===== config.mk =====
export PLATFORM = asap7
export DESIGN_NAME = keypad_scanner
export DESIGN_NICKNAME = d
export VERILOG_FILES = /design/src/rtl/keypad_pkg.sv /design/src/rtl/sync_2ff.sv /design/src/rtl/keypad_scanner.sv
export SDC_FILE = /design/constraint.sdc
export NUM_CORES = 1
export LEC_CHECK = 0
export BUFFER_PORTS_ARGS = -buffer_cell BUFx4_ASAP7_75t_R
export CORE_UTILIZATION = 50
export CORNER = TC
export DETAILED_ROUTE_END_ITERATION = 10
export PLACE_DENSITY = 0.76
export SKIP_LAST_GASP = 1
export SYNTH_ARGS = -nofsm -noshare
export SYNTH_HDL_FRONTEND = slang
export SYNTH_SLANG_ARGS = --single-unit

===== constraint.sdc =====
# times in ps, capacitances in fF
create_clock -name clk -period 460 [get_ports clk]
set_input_delay 46 -clock clk [delete_from_list [all_inputs] [get_ports clk]]
set_output_delay 46 -clock clk [all_outputs]
set_load 0.5 [all_outputs]

===== src/rtl/keypad_pkg.sv =====
// Shared types and geometry for the 4x4 keypad scanner.
package keypad_pkg;

  localparam int KP_ROWS = 4;
  localparam int KP_COLS = 4;
  localparam int KP_KEYS = 16;

  typedef enum logic [2:0] {
    IDLE,
    DRIVE,
    SETTLE,
    SAMPLE,
    PUBLISH
  } scan_state_t;

  function automatic int key_idx(input int row, input int col);
    return row * KP_COLS + col;
  endfunction

endpackage


===== src/rtl/sync_2ff.sv =====
// Two-flop synchronizer for asynchronous GPIO inputs; resets to released (all ones).
module sync_2ff #(
  parameter int WIDTH = 1
) (
  input  logic             clk,
  input  logic             rst_n,
  input  logic [WIDTH-1:0] d,
  output logic [WIDTH-1:0] q
);

  logic [WIDTH-1:0] meta_q;
  logic [WIDTH-1:0] sync_q;

  always_ff @(posedge clk or negedge rst_n) begin
    if (!rst_n) begin
      meta_q <= '1;
      sync_q <= '1;
    end else begin
      meta_q <= d;
      sync_q <= meta_q;
    end
  end

  assign q = sync_q;

endmodule


===== src/rtl/keypad_scanner.sv =====
// 4x4 keypad column scanner: drives one column low at a time and publishes a raw
// 16-bit key snapshot once per frame.
// state   | meaning
// IDLE    | columns released, waiting for scan_en
// DRIVE   | pull current column low, clear settle counter
// SETTLE  | hold column for SETTLE_CYCLES while rows settle
// SAMPLE  | capture synced rows into accumulator, advance column
// PUBLISH | copy accumulator to keypad_scan, start next frame or park
module keypad_scanner
  import keypad_pkg::*;
#(
  parameter int SETTLE_CYCLES = 500
) (
  input  logic               clk,
  input  logic               rst_n,
  input  logic               scan_en,
  input  logic [KP_ROWS-1:0] row_n,
  output logic [KP_COLS-1:0] col_n,
  output logic [KP_KEYS-1:0] keypad_scan,
  output logic               frame_done,
  output logic               multi_key
);

  localparam int CNT_W = $clog2(SETTLE_CYCLES + 1);
  localparam logic [CNT_W-1:0] CNT_LAST = CNT_W'(SETTLE_CYCLES - 1);

  if (SETTLE_CYCLES < 3 || SETTLE_CYCLES > 65535) begin : g_bad_settle
    $error("keypad_scanner: SETTLE_CYCLES must be within 3..65535");
  end

  scan_state_t        state_q, state_d;
  logic [1:0]         col_q, col_d;
  logic [CNT_W-1:0]   cnt_q, cnt_d;
  logic [KP_KEYS-1:0] acc_q, acc_d;
  logic [KP_KEYS-1:0] scan_q, scan_d;
  logic               multi_q, multi_d;
  logic               done_q, done_d;
  logic [KP_ROWS-1:0] row_sync_n;
  logic [KP_COLS-1:0] col_n_c;
  logic [3:0]         idx;

  sync_2ff #(.WIDTH(KP_ROWS)) u_row_sync (
    .clk   (clk),
    .rst_n (rst_n),
    .d     (row_n),
    .q     (row_sync_n)
  );

  always_comb begin
    state_d = state_q;
    col_d   = col_q;
    cnt_d   = cnt_q;
    acc_d   = acc_q;
    scan_d  = scan_q;
    multi_d = multi_q;
    done_d  = 1'b0;
    col_n_c = 4'b1111;
    idx     = '0;
    case (state_q)
      IDLE: begin
        if (scan_en) begin
          state_d = DRIVE;
          col_d   = '0;
        end
      end
      DRIVE: begin
        col_n_c = ~(4'b0001 << col_q);
        cnt_d   = '0;
        state_d = SETTLE;
      end
      SETTLE: begin
        col_n_c = ~(4'b0001 << col_q);
        cnt_d   = cnt_q + 1'b1;
        if (cnt_q == CNT_LAST) state_d = SAMPLE;
      end
      SAMPLE: begin
        col_n_c = ~(4'b0001 << col_q);
        for (int r = 0; r < KP_ROWS; r++) begin
          idx        = 4'(key_idx(r, int'(col_q)));
          acc_d[idx] = ~row_sync_n[r];
        end
        if (col_q == 2'd3) begin
          state_d = PUBLISH;
        end else begin
          col_d   = col_q + 1'b1;
          state_d = DRIVE;
        end
      end
      PUBLISH: begin
        scan_d  = acc_q;
        // More than one bit set iff clearing the lowest set bit leaves something.
        multi_d = |(acc_q & (acc_q - 1'b1));
        done_d  = 1'b1;
        acc_d   = '0;
        col_d   = '0;
        state_d = scan_en ? DRIVE : IDLE;
      end
      default: state_d = IDLE;
    endcase
  end

  always_ff @(posedge clk or negedge rst_n) begin
    if (!rst_n) begin
      state_q <= IDLE;
      col_q   <= '0;
      cnt_q   <= '0;
      acc_q   <= '0;
      scan_q  <= '0;
      multi_q <= 1'b0;
      done_q  <= 1'b0;
    end else begin
      state_q <= state_d;
      col_q   <= col_d;
      cnt_q   <= cnt_d;
      acc_q   <= acc_d;
      scan_q  <= scan_d;
      multi_q <= multi_d;
      done_q  <= done_d;
    end
  end

  // Decoded from state so reset releases the columns without a clock edge.
  assign col_n       = col_n_c;
  assign keypad_scan = scan_q;
  assign frame_done  = done_q;
  assign multi_key   = multi_q;

endmodule


===== asap7_excerpts/config.mk =====
# Some lines of asap7/config.mk
# A value set with ?= is a default, which the design's own settings replace.
export DONT_USE_CELLS          = *x1p*_ASAP7* *xp*_ASAP7*
export DONT_USE_CELLS          += SDF* ICG*
export PLACE_DENSITY ?= 0.60
export MIN_ROUTING_LAYER       ?= M2
export MIN_CLK_ROUTING_LAYER   ?= M4
export MAX_ROUTING_LAYER       ?= M7

===== asap7_excerpts/tech.lef =====
# Some lines of asap7/lef/asap7_tech_1x_201209.lef
LAYER M1
  TYPE ROUTING ;
  DIRECTION VERTICAL ;
  PITCH 0.036 ;
  WIDTH 0.018 ;
END M1
LAYER M2
  TYPE ROUTING ;
  DIRECTION HORIZONTAL ;
  WIDTH 0.018 ;
  PITCH 0.045 0.036 ;
END M2
LAYER M3
  TYPE ROUTING ;
  DIRECTION VERTICAL ;
  PITCH 0.036 ;
  WIDTH 0.018 ;
END M3
LAYER M4
  TYPE ROUTING ;
  DIRECTION HORIZONTAL ;
  PITCH 0.048 ;
  WIDTH 0.024 ;
END M4
LAYER M5
  TYPE ROUTING ;
  DIRECTION VERTICAL ;
  PITCH 0.048 ;
  WIDTH 0.024 ;
END M5
LAYER M6
  TYPE ROUTING ;
  DIRECTION HORIZONTAL ;
  PITCH 0.064 ;
  WIDTH 0.032 ;
END M6
LAYER M7
  TYPE ROUTING ;
  DIRECTION VERTICAL ;
  PITCH 0.064 ;
  WIDTH 0.032 ;
  TYPE ROUTING ;
  DIRECTION VERTICAL ;
END M7
# Some lines of asap7/lef/asap7sc7p5t_28_R_1x_220121a.lef
SITE asap7sc7p5t
  CLASS CORE ;
  SIZE 0.054 BY 0.270 ;
END asap7sc7p5t

===== asap7_excerpts/setRC.tcl =====
# Some lines of asap7/setRC.tcl
# kohm/um and fF/um, for estimates until the routed wires are extracted.
set_layer_rc -layer M2 -resistance 4.62311E-02 -capacitance 1.84542E-01
set_layer_rc -layer M3 -resistance 3.63251E-02 -capacitance 1.53955E-01
set_layer_rc -layer M4 -resistance 2.03083E-02 -capacitance 1.89434E-01
set_layer_rc -layer M5 -resistance 1.93005E-02 -capacitance 1.71593E-01
set_layer_rc -layer M6 -resistance 1.18619E-02 -capacitance 1.76146E-01
set_layer_rc -layer M7 -resistance 1.25311E-02 -capacitance 1.47030E-01
set_wire_rc -signal -resistance 3.23151E-02 -capacitance 1.73323E-01
set_wire_rc -clock -resistance 5.13971E-02 -capacitance 1.44549E-01

===== asap7_excerpts/cells.lib =====
/* Parts of the Liberty data used for synthesis and timing (excerpt, values as in the source). It
   holds, for a selection of cell families, the type with the most total area after synthesis (run
   1). Some cells of the worst setup path after layout (run 1) are included. Some of that path's
   arcs have their delay table, with only the index points near the path's slews and loads. All
   files have the units and conditions of the first. Everything else is left out. */
/* asap7/lib/NLDM/asap7sc7p5t_AO_RVT_TT_nldm_211120.lib.gz */
library (asap7sc7p5t_AO_RVT_TT_nldm_211120) {
  delay_model : table_lookup;
  capacitive_load_unit (1,ff);
  leakage_power_unit : "1pW";
  time_unit : "1ps";
  voltage_unit : "1V";
  nom_temperature : 25;
  nom_voltage : 0.7;
  operating_conditions (PVT_0P7V_25C) {
    process : 1;
    temperature : 25;
    voltage : 0.7;
  }
  cell (AO21x1_ASAP7_75t_R) {
    area : 0.08748;
    leakage_power () {
      value : 121.333;
    }
    pin (Y) {
      direction : output;
      function : "(A1 * A2) + (B)";
    }
    pin (A1) {
      direction : input;
      capacitance : 0.556025;
    }
    pin (A2) {
      direction : input;
      capacitance : 0.57002;
    }
    pin (B) {
      direction : input;
      capacitance : 0.570737;
    }
  }
}
/* asap7/lib/NLDM/asap7sc7p5t_INVBUF_RVT_TT_nldm_220122.lib.gz */
library (asap7sc7p5t_INVBUF_RVT_TT_nldm_211120) {
  lu_table_template (delay_template_7x7_x1) {
    variable_1 : input_net_transition;
    variable_2 : total_output_net_capacitance;
  }
  cell (BUFx4_ASAP7_75t_R) {
    area : 0.10206;
    pin (Y) {
      direction : output;
      function : "A";
      timing () {
        related_pin : "A";
        timing_sense : positive_unate;
        timing_type : combinational;
        cell_fall (delay_template_7x7_x1) {
          index_1 ("10, 20");
          index_2 ("2.88, 5.76");
          values ( \
            "27.8941, 31.5193", \
            "31.4725, 35.1102" \
          );
        }
      }
    }
    pin (A) {
      direction : input;
      capacitance : 0.538751;
    }
  }
  cell (INVx1_ASAP7_75t_R) {
    area : 0.04374;
    leakage_power () {
      value : 51.1588;
    }
    pin (Y) {
      direction : output;
      function : "!A";
    }
    pin (A) {
      direction : input;
      capacitance : 0.619928;
    }
  }
}
/* asap7/lib/NLDM/asap7sc7p5t_OA_RVT_TT_nldm_211120.lib.gz */
library (asap7sc7p5t_OA_RVT_TT_nldm_211120) {
  cell (OA21x2_ASAP7_75t_R) {
    area : 0.10206;
    leakage_power () {
      value : 177.822;
    }
    pin (Y) {
      direction : output;
      function : "(A1 * B) + (A2 * B)";
    }
    pin (A1) {
      direction : input;
      capacitance : 0.554684;
    }
    pin (A2) {
      direction : input;
      capacitance : 0.584891;
    }
    pin (B) {
      direction : input;
      capacitance : 0.572654;
    }
  }
}
/* asap7/lib/NLDM/asap7sc7p5t_SEQ_RVT_TT_nldm_220123.lib */
library (asap7sc7p5t_SEQ_RVT_TT_nldm_220123) {
  lu_table_template (delay_template_7x7) {
    variable_1 : input_net_transition;
    variable_2 : total_output_net_capacitance;
  }
  cell (DFFASRHQNx1_ASAP7_75t_R) {
    area : 0.37908;
    leakage_power () {
      value : 288.555;
    }
    pin (QN) {
      direction : output;
      function : "IQN";
      timing () {
        related_pin : "CLK";
        timing_sense : non_unate;
        timing_type : rising_edge;
        cell_fall (delay_template_7x7) {
          index_1 ("20, 40, 80");
          index_2 ("2.88, 5.76, 11.52, 23.04");
          values ( \
            "72.3062, 85.7377, 107.359, 146.133", \
            "77.9739, 91.4094, 113.046, 151.79", \
            "86.1947, 99.6339, 121.274, 160.028" \
          );
        }
      }
    }
    pin (CLK) {
      direction : input;
      capacitance : 0.462899;
    }
    pin (D) {
      direction : input;
      capacitance : 0.561679;
    }
    pin (RESETN) {
      direction : input;
      capacitance : 0.73979;
    }
    pin (SETN) {
      direction : input;
      capacitance : 1.07945;
    }
    ff (IQN,IQNN) {
      clear : "!SETN";
      clocked_on : "CLK";
      next_state : "!D";
      preset : "!RESETN";
    }
  }
}
/* asap7/lib/NLDM/asap7sc7p5t_SIMPLE_RVT_TT_nldm_211120.lib.gz */
library (asap7sc7p5t_SIMPLE_RVT_TT_nldm_211120) {
  lu_table_template (delay_template_7x7_x1) {
    variable_1 : input_net_transition;
    variable_2 : total_output_net_capacitance;
  }
  cell (NAND2x2_ASAP7_75t_R) {
    area : 0.1458;
    pin (Y) {
      direction : output;
      function : "(!A) + (!B)";
      timing () {
        related_pin : "A";
        timing_sense : negative_unate;
        timing_type : combinational;
        cell_rise (delay_template_7x7_x1) {
          index_1 ("80, 160");
          index_2 ("5.76, 11.52, 23.04");
          values ( \
            "43.8463, 58.3173, 81.7271", \
            "60.3941, 80.5302, 110.895" \
          );
        }
      }
    }
    pin (A) {
      direction : input;
      capacitance : 1.92205;
    }
    pin (B) {
      direction : input;
      capacitance : 2.03952;
    }
  }
  cell (OR3x1_ASAP7_75t_R) {
    area : 0.08748;
    pin (Y) {
      direction : output;
      function : "(A) + (B) + (C)";
      timing () {
        related_pin : "C";
        timing_sense : positive_unate;
        timing_type : combinational;
        cell_fall (delay_template_7x7_x1) {
          index_1 ("10, 20, 40");
          index_2 ("0.72, 1.44");
          values ( \
            "29.074, 32.6708", \
            "31.1625, 34.7543", \
            "34.8504, 38.4776" \
          );
        }
      }
    }
    pin (A) {
      direction : input;
      capacitance : 0.591509;
    }
    pin (B) {
      direction : input;
      capacitance : 0.553062;
    }
    pin (C) {
      direction : input;
      capacitance : 0.553348;
    }
  }
}

Use of the excerpt's cells after synthesis (run 1):

Cells by type
* DFFASRHQNx1: count 56, area 21.228 µm²
* INVx1: count 55, area 2.406 µm²
* AO21x1: count 27, area 2.362 µm²
* OA21x2: count 22, area 2.245 µm²
* OR3x1: count 19, area 1.662 µm²
* NAND2x2: count 2, area 0.292 µm²
* types not in the excerpt (25): count 95, area 9.521 µm²
* all cells: count 276, area 39.716 µm²

Worst setup path after layout (run 1), arc by arc:

Loads are pin plus wire capacitance. Wire resistance can move a delay away from a plain table lookup.

* path type: register to output
* clock arrival at the launching flip-flop: 58.6 ps

Arcs
* DFFASRHQNx1: pins CLK -> QN, edges rise -> fall, wire delay to the input 0.0 ps, input transition 47.4 ps, output load 9.12 fF, cell delay 105.1 ps
* NAND2x2: pins A -> Y, edges fall -> rise, wire delay to the input 1.1 ps, input transition 82.1 ps, output load 6.37 fF, cell delay 45.6 ps
* AND2x2: pins B -> Y, edges rise -> rise, wire delay to the input 0.2 ps, input transition 51.0 ps, output load 1.37 fF, cell delay 30.8 ps
* INVx1: pins A -> Y, edges rise -> fall, wire delay to the input 0.1 ps, input transition 13.7 ps, output load 1.85 fF, cell delay 12.7 ps
* OR3x1: pins C -> Y, edges fall -> fall, wire delay to the input 0.1 ps, input transition 16.0 ps, output load 1.05 fF, cell delay 31.9 ps
* BUFx4: pins A -> Y, edges fall -> fall, wire delay to the input 0.2 ps, input transition 15.5 ps, output load 0.91 fF, cell delay 27.4 ps

* data arrival time: 313.9 ps
* data required time: 414.0 ps
* path slack: 100.1 ps

==> results of run 1 <==
==> synth_stat cells (2+ instances only) <==
| master | count |
|---|---|
| AO32x1 | 6 |
| OR4x1 | 3 |
| AND5x1 | 2 |
| NOR2x1 | 4 |
| AND2x2 | 8 |
| AND4x1 | 7 |
| OAI21x1 | 2 |
| AND3x1 | 17 |
| DFFASRHQNx1 | 56 |
| OR2x2 | 2 |
| OR5x1 | 2 |
| BUFx6f | 3 |
| AO21x1 | 27 |
| INVx1 | 55 |
| NAND2x1 | 11 |
| AO22x1 | 4 |
| OR3x1 | 19 |
| NAND2x2 | 2 |
| OA21x2 | 22 |
| OA211x2 | 5 |
| BUFx2 | 9 |
==> logic make-up (layout without fill, tap and decap cells) <==
group                    Yosys count  count (layout)  synth area share, %
AND/OR/NAND/NOR                   77              77                17.91
XOR/XNOR                           1               1               0.4038
AO/OA/AOI/OAI                     71              71                18.50
flip-flops                        56              56                53.45
other                              1              56               0.1101
buffers and inverters             69              96                9.288
adder cells (fa/ha/maj)            1               1               0.3304
==> power breakdown <==
part           leakage [nW]  switching [W]  internal, W
clock network         0.793      0.0000429    0.0000233
logic                  21.0       0.000103     0.000141
registers              9.06      0.0000528     0.000183
==> worst paths after layout <==
check                                               start                              to  slack (ps)  cells past startpoint
max                                state_q[0]$_DFFE_PN0P_                        col_n[2]         100                      5
min                                                 rst_n            cnt_q[3]$_DFFE_PN0P_           5                      1
max reg2reg                        state_q[0]$_DFFE_PN0P_           multi_key$_DFFE_PN0P_         108                      6
min reg2reg                u_row_sync.meta_q[3]$_DFF_PN1_       u_row_sync.q[3]$_DFF_PN1_          38                      1
max in group asynchronous                           rst_n       u_row_sync.q[0]$_DFF_PN1_         384                      1
min in group clk                                 row_n[1]  u_row_sync.meta_q[1]$_DFF_PN1_           5                      2
==> flip-flops by register name, summed over array words and instances, names as in the netlist, 2 cells and up <==
| signal | count |
|---|---|
| col_q | 2 |
| u_row_sync.meta_q | 4 |
| u_row_sync.q | 4 |
| keypad_scan | 16 |
| cnt_q | 9 |
| state_q | 3 |
| acc_q | 16 |
==> per-layer routing <==
metal / GRT usage (%) / vias up / part of all wire [%]
M1: - / 1033 / -
M2: 15.53 / 1492 / 36
M3: 14.11 / 166 / 52
M4: 1.906 / 19 / 8.6
M5: 1.806 / 0 / 2.5
M6: 0 / 0 / 0
M7: 0 / - / 0
==> stage by stage <==
step                      std cells  utilization (%)  cell area (µm²)  total power [W]  worst slack [ps]
after detailed placement        410            59.68            45.66        0.0004829             120.2
after global placement          410            59.68            45.66        0.0004790             123.3
after floorplan                 331                -            42.12        0.0004294             194.7
final                           422            60.99            46.67        0.0005461             100.1
after global routing            422            60.99            46.67        0.0005667             89.21
after CTS                       422            60.99            46.67        0.0005476             100.3
==> timing repair <==
action | 4_1_cts | 5_1_grt
hold endpoints to repair | 4 | 0
setup endpoints to repair | 0 | 0
hold buffers | 4 | 0
==> cell type report <==
class | count | area (µm²) | share of cell area, %
Clock buffer | 7 | 0.6415 | 1.375
Clock inverter | 1 | 0.07290 | 0.1562
Inverter | 56 | 2.508 | 5.373
Multi-Input combinational cell | 150 | 14.76 | 31.62
Sequential cell | 56 | 21.23 | 45.49
Tap cell | 64 | 1.866 | 3.999
Tie cell | 56 | 2.449 | 5.248
Timing Repair Buffer | 32 | 3.149 | 6.748
==> metrics.md, run 1 <==
| Metric | Value |
|---|---|
| Vias per cell | 6.422 |
| Rel. slew slack | 55.38% |
| Critical path data required time | 414 ps |
| Pwr Density | 11700 nW/µm² |
| Most area-hungry cell type in the Yosys netlist | DFFASRHQNx1 |
| Sequential share of the synthesized area | 53.45% |
| Top cell type's share of synthesized area | 53.45% |
| FF+latch count, synth | 56 |
| Routed length on M4 | 56 µm |
| Final setup violation count | 0 |
| Clock sinks | 56 |
| Leading cell types by total area after synthesis | DFFASRHQNx1, INVx1, AO21x1 |
| Initial DRC count | 74 |
| IO Port Bufs | 28 |
| Yosys warns | 1 |
| Endpoints failing hold | 0 |
| Largest net degree at the start of global routing | 57 |
| Synth Flop Type | DFFASRHQNx1 |
| Die H | 10.91 µm |
| Synth unique cells | 31 |
| Final ANT Viol Nets | 0 |
| Fin Setup TNS | 0 ps |
| Critical path fanouts, max | 10 |
| RSZ-0062 raised after global routing | false |
| I/O Pins | 29 |
| Crit-path cells | NAND2x2 -> AND2x2 -> INVx1 -> OR3x1 -> BUFx4 |
| Layout Skew | 7.068 ps |
| Post-CTS sizing | 0 |
| Worst Setup End Kind | output port |
| Period utilization | 78.24% |
| Worst path slowest cell | DFFASRHQNx1 |
| DRT Wirelength | 650 µm |
| Post-CTS setup buffers | 0 |
| Row Count | 32 |
| Initial Util | 51.91% |
| Worst vdd ir | 2.475 mV |
| Max Cap Viol | 0 |
| ANT cells | 0 |
| Skew-Pair Late Insertion Delay | 59 ps |
| Wire length on M3 | 341 µm |
| Clk slew on worst S/H paths | 47 ps |
| FILL cells | 416 |
| Total CTS buffers | 5 |
| DRC violations left | 0 |
| Worst stage delay on the critical path | 105 ps |
| Vias | 2710 |
| Commonest cells after routing, fill and taps aside | DFFASRHQNx1, TIEHIx1, INVx1 |
| Worst-Margin Slew | 142.8 ps |
| Final hold slack | 4.960 ps |
| Outcome | completed |
| Fmax | 2.779 GHz |
| Final worst path period need | 359.9 ps |
| M2 wire length | 236 µm |
| Global route total overflow | 0 |
| CP delay by family, top | simple AND/OR/NAND/NOR gates |
| Clock root buffer | BUFx2 |
| Wire length per cell | 1.540 µm |
| Critical path launch point type | register |
| WP buf/inv | 2 |
| Avg Synthesized Cell Area | 0.1439 µm² |
| CORE AREA | 76.52 µm² |
| Global-route wire length before repair | 1082 µm |
| CP Class | reg2out |
| Pleak | 30.84 nW |
| H-tree depth | 2 |
| TritonCTS clock tree | done |
| Post-Synthesis Cell Area | 39.72 µm² |
| Area Growth Syn to Fin | 17.51% |
| Cell count after synthesis | 276 |
| Post-layout nets | 364 |
| Vias in the first global route | 2371 |
| 1st-pass router iterations | 2 |
| Hold WC Path Type | in2async |
| Die X | 10.91 µm |
| Placer congestion estimate | 0.5637 |
| Max Root-Sink Buffers | 2 |
| Total GRT Usage | 6.826% |
| DIE AREA | 119.1 µm² |
| Crit path DAT | 314 ps |
| HPWL Detailed | 463.3 µm |
| Ratio of cells with drive above 1 in the final layout | 23.46% |
| Final-report max-slew violation count | 0 |
| Async S/R FF share, synth | 100.0% |
(Power assumes the default switching activity.)
==> run 2: changes to the inputs <==
- clock period: 460 -> 350 ps (I/O delays scaled with it)
==> run 2 against run 1 <==
  * Clock power increased by 13%
  * Die area stayed put
  * Utilization is 0.88 points higher
  * Global-route usage up 0.38 points
  * Non-clock buffer count is 11 higher
  * Worst hold slack better by 2.8 ps
  * Register-to-register slack worse by 53 ps
  * Count of clock-buffer cells in the layout is 2 lower
  * Combinational power grew 39%
  * Via count is 0.66% higher
  * Sequential power increased by 29%
  * Sequential cell count unchanged
==> metrics.md, run 2 (synthesized netlist as in run 1, its figures left out) <==
| Metric | Value |
|---|---|
| Outcome | completed (unchanged) |
| Crit path DAT | 292 ps (was 314 ps) |
| Max Root-Sink Buffers | 2 (unchanged) |
| Die H | 10.91 µm (unchanged) |
| Endpoints failing hold | 0 (unchanged) |
| HPWL Detailed | 487.5 µm (was 463.3 µm) |
| FF-to-FF Start | state_q[1]$_DFFE_PN0P_ (was state_q[0]$_DFFE_PN0P_) |
| DRT Wirelength | 673 µm (was 650 µm) |
| Clock root buffer | BUFx2 (unchanged) |
| Critical path launch point type | register (unchanged) |
| Initial DRC count | 104 (was 74) |
| R2R Setup Slk | 55 ps (was 108 ps) |
| Layout Skew | 7.159 ps (was 7.068 ps) |
| Global route total overflow | 0 (unchanged) |
| 1st-pass router iterations | 5 (was 2) |
| Worst-Margin Slew | 143.3 ps (was 142.8 ps) |
| Worst r2r dst | cnt_q[8]$_DFFE_PN0P_ (was multi_key$_DFFE_PN0P_) |
| Rel. slew slack | 55.21% (was 55.38%) |
| Placer congestion estimate | 0.5708 (was 0.5637) |
| Row Count | 32 (unchanged) |
| Commonest cells after routing, fill and taps aside | DFFASRHQNx1, TIEHIx1, INVx1 (unchanged) |
| Critical path data required time | 315 ps (was 414 ps) |
| Worst vdd ir | 3.854 mV (was 2.475 mV) |
| Fmax | 3.057 GHz |
| Vias | 2728 (was 2710) |
| Period utilization | 93.45% |
| Area Growth Syn to Fin | 19.20% (was 17.51%) |
| Max Cap Viol | 0 (unchanged) |
| Final-report max-slew violation count | 0 (unchanged) |
| ANT cells | 0 (unchanged) |
| Vias per cell | 6.315 (was 6.422) |
| Post-layout nets | 375 (was 364) |
| Final ANT Viol Nets | 0 (unchanged) |
| Die X | 10.91 µm (unchanged) |
| DIE AREA | 119.1 µm² (unchanged) |
| Pre-CTS setup slack | 58.03 ps (was 120.2 ps) |
| Wire length per cell | 1.558 µm (was 1.540 µm) |
| H-tree depth | 2 (unchanged) |
| DRC violations left | 0 (unchanged) |
| Ratio of cells with drive above 1 in the final layout | 25.54% (was 23.46%) |
| IO Port Bufs | 28 (unchanged) |
| TritonCTS clock tree | done (unchanged) |
| Skew-Pair Late Insertion Delay | 59 ps (about the same) |
| Fin Setup TNS | 0 ps (unchanged) |
| Initial Util | 51.91% (unchanged) |
| Pwr Density | 15090 nW/µm² (was 11700 nW/µm²) |
| Total CTS buffers | 5 (unchanged) |
| Final worst path period need | 327.1 ps |
| CP Class | reg2out (unchanged) |
| Largest net degree at the start of global routing | 57 (unchanged) |
| Global-route wire length before repair | 1149 µm (was 1082 µm) |
| Hold WC Path Type | in2async (unchanged) |
| RSZ-0062 raised after global routing | false (unchanged) |
| I/O Pins | 29 (unchanged) |
| Total GRT Usage | 7.208% (was 6.826%) |
| Clk slew on worst S/H paths | 48 ps (was 47 ps) |
| Clock sinks | 56 (unchanged) |
| Post-CTS sizing | 0 (unchanged) |
| Pleak | 31.68 nW (was 30.84 nW) |
| R2r worst-path depth | 6 (unchanged) |
| Critical path fanouts, max | 9 (was 10) |
| Final setup violation count | 0 (unchanged) |
| CORE AREA | 76.52 µm² (unchanged) |
| Slack of the critical path | 22.92 ps (was 100.1 ps) |
| Worst Setup End Kind | output port (unchanged) |
| Vias in the first global route | 2546 (was 2371) |
[run 2: how the worst max path moves through the flow]
stage	start	cells after the start	slack, ps	end
2_1_floorplan	state_q[0]$_DFFE_PN0P_	8	85	multi_key$_DFFE_PN0P_
3_3_place_gp	state_q[0]$_DFFE_PN0P_	6	65	multi_key$_DFFE_PN0P_
3_5_place_dp	state_q[0]$_DFFE_PN0P_	6	58	acc_q[14]$_DFFE_PN0P_
4_1_cts	state_q[1]$_DFFE_PN0P_	6	26	col_n[2]
5_1_grt	state_q[1]$_DFFE_PN0P_	6	16	col_n[2]
6_report	state_q[1]$_DFFE_PN0P_	6	23	col_n[2]
[run 2: area by class of cell]
cell class              count  area [µm²]
fillers                   426       29.17
flip-flops and latches     56       21.23
multi-input cells         150       14.76
repair buffers             43       4.024
inverters                  56       2.508
tie cells                  56       2.449
well taps                  64       1.866
clock buffers               5      0.3645
clock inverters             2      0.1458
[run 2: metal layers]
layer  track usage [%]  vias to the layer above  wire length [µm]
M7                   0                        -                 0
M6                   0                        0                 0
M5               2.257                        0                24
M4               2.006                       25                48
M3               15.18                      143               359
M2               15.73                     1506               241
M1                   -                     1054                 -
[run 2: power by group]
part / leakage (nW) / internal, W / switching [W]
Sequential: 9.06 / 0.000240 / 0.0000618
Combinational: 22.1 / 0.000193 / 0.000145
Clock: 0.495 / 0.0000173 / 0.0000572
[run 2: what timing repair did]
action | 4_1_cts | 5_1_grt
setup endpoints to repair | 3 | 0
endpoints found under the hold margin | 30 | 1
setup buffers | 2 | 0
hold buffers | 9 | 1
[run 2: critical path, cell delays in order (launching register included)]
cell	delay, ps
DFFASRHQNx1	86
NAND2x2	19
BUFx3	28
AND2x2	25
INVx1	13
OR3x1	33
BUFx4	28
[run 2: through the flow]
stage | std cells | power [W] | cell area, µm² | util (%) | hold slack (ps)
final | 432 | 0.0007142 | 47.34 | 61.87 | 7.747
after global placement | 413 | 0.0006350 | 45.93 | 60.02 | 46.96
after global routing | 432 | 0.0007425 | 47.34 | 61.87 | 4.951
after floorplan | 331 | 0.0005644 | 42.12 | - | 8.332
after detailed placement | 413 | 0.0006395 | 45.93 | 60.02 | 47.55
after CTS | 431 | 0.0007165 | 47.27 | 61.78 | 1.410
==> run 3: changes to the inputs <==
--- a/config.mk
+++ b/config.mk
@@ -8,2 +8,3 @@
 export BUFFER_PORTS_ARGS = -buffer_cell BUFx4_ASAP7_75t_R
+export CAP_MARGIN = 20
 export CORE_UTILIZATION = 50
==> constraint.sdc (replaced) <==
# times in ps, capacitances in fF
create_clock -name clk -period 350 [get_ports clk]
set_input_delay 70 -clock clk [delete_from_list [all_inputs] [get_ports clk]]
set_output_delay 70 -clock clk [all_outputs]
set_load 0.5 [all_outputs]
==> run 3 against run 2 <==
  * Critical endpoint unchanged
  * Global-route usage down 0.18 points
  * Routed wire length down 2.2%
  * Clock power up 10%
  * Total power up 0.76%
  * Largest cell class unchanged
  * Sequential share of layout area up 0.59 points
==> metrics.md, run 3 (synthesized netlist as in run 1, its figures left out) <==
| Metric | Value |
|---|---|
| Outcome | completed (unchanged) |
| CORE AREA | 76.52 µm² (unchanged) |
| Critical path fanouts, max | 12 (was 9) |
| Critical path data required time | 280 ps (was 315 ps) |
| Max Root-Sink Buffers | 2 (unchanged) |
| Max Cap Viol | 0 (unchanged) |
| H-tree depth | 2 (unchanged) |
| Die X | 10.91 µm (unchanged) |
| Initial Util | 51.91% (unchanged) |
| Die H | 10.91 µm (unchanged) |
| Worst Setup End Kind | output port (unchanged) |
| Crit-path cells | AND2x2 -> INVx1 -> OR3x1 -> BUFx4 (was NAND2x2 -> BUFx3 -> AND2x2 -> INVx1 -> OR3x1 -> BUFx4) |
| DRC violations left | 0 (unchanged) |
| Util after Layout | 61.07% (was 61.87%) |
| Worst Setup EP | col_n[2] (unchanged) |
| HPWL Detailed | 487.5 µm (unchanged) |
| Skew-Pair Late Insertion Delay | 60 ps (was 59 ps) |
| TritonCTS clock tree | done (unchanged) |
| I/O Pins | 29 (unchanged) |
| Clock sinks | 56 (unchanged) |
| DRT Wirelength | 658 µm (was 673 µm) |
| Initial DRC count | 90 (was 104) |
| FF-to-FF Start | state_q[1]$_DFFE_PN0P_ (unchanged) |
| Worst path slowest cell | DFFASRHQNx1 (unchanged) |
| Pwr Density | 15400 nW/µm² (was 15090 nW/µm²) |
| Period utilization | 96.62% (was 93.45%) |
| Vias | 2662 (was 2728) |
| Ratio of cells with drive above 1 in the final layout | 23.68% (was 25.54%) |
| Largest net degree at the start of global routing | 57 (unchanged) |
| Critical path launch point type | register (unchanged) |
| CP Class | reg2out (unchanged) |
| Layout Skew | 7.049 ps (was 7.159 ps) |
| DP Cell Count | 414 (was 413) |
| Clock root buffer | BUFx2 (unchanged) |
| Vias in the first global route | 2475 (was 2546) |
| Fin Setup TNS | 0 ps (unchanged) |
| DIE AREA | 119.1 µm² (unchanged) |
| Fmax | 2.957 GHz (was 3.057 GHz) |
| Worst-Margin Slew | 149.9 ps (was 143.3 ps) |
| Final setup violation count | 0 (unchanged) |
| Post-Layout Cell Count | 423 (was 432) |
| IO Port Bufs | 28 (unchanged) |
| 1st-pass router iterations | 4 (was 5) |
| Wire length per cell | 1.556 µm (was 1.558 µm) |
| Post-layout nets | 365 (was 375) |
| Final-report max-slew violation count | 0 (unchanged) |
| Commonest cells after routing, fill and taps aside | DFFASRHQNx1, TIEHIx1, INVx1 (unchanged) |
| Total GRT Usage | 7.033% (was 7.208%) |
| Area Growth Syn to Fin | 17.66% (was 19.20%) |
| Worst r2r dst | acc_q[14]$_DFFE_PN0P_ (was cnt_q[8]$_DFFE_PN0P_) |
| Final ANT Viol Nets | 0 (unchanged) |
| Row Count | 32 (unchanged) |
| Rel. slew slack | 53.17% (was 55.21%) |
| Worst vdd ir | 4.006 mV (was 3.854 mV) |
| Crit path DAT | 268 ps (was 292 ps) |
| Pleak | 31.15 nW (was 31.68 nW) |
| Hold WC Path Type | in2reg (was in2async) |
| Global-route wire length before repair | 1125 µm (was 1149 µm) |
| Global route total overflow | 0 (unchanged) |
| Critical path startpoint | state_q[2]$_DFFE_PN0P_ (was state_q[1]$_DFFE_PN0P_) |
| ANT cells | 0 (unchanged) |
| R2R Setup Slk | 49 ps (was 55 ps) |
| Vias per cell | 6.293 (was 6.315) |
| Endpoints failing hold | 0 (unchanged) |
| Final worst path period need | 338.2 ps (was 327.1 ps) |
| Worst stage delay on the critical path | 103 ps (was 86 ps) |
| R2r worst-path depth | 7 (was 6) |
| Placer congestion estimate | 0.5645 (was 0.5708) |
| RSZ-0062 raised after global routing | false (unchanged) |
| Total CTS buffers | 5 (unchanged) |
| Clk slew on worst S/H paths | 51 ps (was 48 ps) |
run 3: changes by cell type in the layout (fill, tap and decap cells not counted), sizes merged:
| cell | delta |
|---|---|
| BUF | -9 |
run 3: power by group:
group | switching [W] | internal [W] | total, W
Clock | 0.0000610 | 0.0000210 | 0.0000820
Sequential | 0.0000594 | 0.000240 | 0.000299
Combinational | 0.000147 | 0.000191 | 0.000338
run 3: cell type report:
cell class | instances | area (µm²)
fillers | 422 | 29.79
flip-flops and latches | 56 | 21.23
multi-input cells | 150 | 14.76
repair buffers | 33 | 3.295
inverters | 56 | 2.508
tie cells | 56 | 2.449
well taps | 64 | 1.866
clock buffers | 6 | 0.4374
clock inverters | 2 | 0.1895
run 3: per-stage QoR:
stage                     hold slack (ps)  cell area [µm²]  setup WS (ps)  total power, W
after floorplan                     43.33            42.12          84.72       0.0005644
after global placement              46.82            46.01          77.40       0.0006355
after detailed placement            47.00            46.01          71.30       0.0006414
after CTS                           7.480            46.64          5.115       0.0007196
after global routing                3.628            46.73          2.905       0.0007496
final                               8.754            46.73          11.81       0.0007196
run 3: worst min-delay path by stage:
stage          depth (start not counted)                              to                           start  slack (ps)
6_report                               1  u_row_sync.meta_q[2]$_DFF_PN1_                        row_n[2]           9
3_5_place_dp                           1       u_row_sync.q[1]$_DFF_PN1_  u_row_sync.meta_q[1]$_DFF_PN1_          47
5_1_grt                                1  u_row_sync.meta_q[2]$_DFF_PN1_                        row_n[2]           4
3_3_place_gp                           1       u_row_sync.q[0]$_DFF_PN1_  u_row_sync.meta_q[0]$_DFF_PN1_          47
4_1_cts                                1  u_row_sync.meta_q[2]$_DFF_PN1_                        row_n[2]           7
2_1_floorplan                          0  u_row_sync.meta_q[0]$_DFF_PN1_                           rst_n          43
run 3: repair_timing:
item,in CTS,in global routing
hold buffers,0,0
setup endpoints to repair,0,3
gates resized for setup,0,0
setup buffers,0,1
run 3: critical path: cells and delay by family, from the launching register on:
kind	cells	cell delay, ps
buffers and inverters	2	40
and+or+nand+nor	2	65
DFF	1	103
run 3: layer usage:
layer	GRT usage (%)	routed length, µm
M2	15.52	246
M3	15.26	352
M4	1.839	46
M5	1.528	13
M6	0	0
M7	0	0
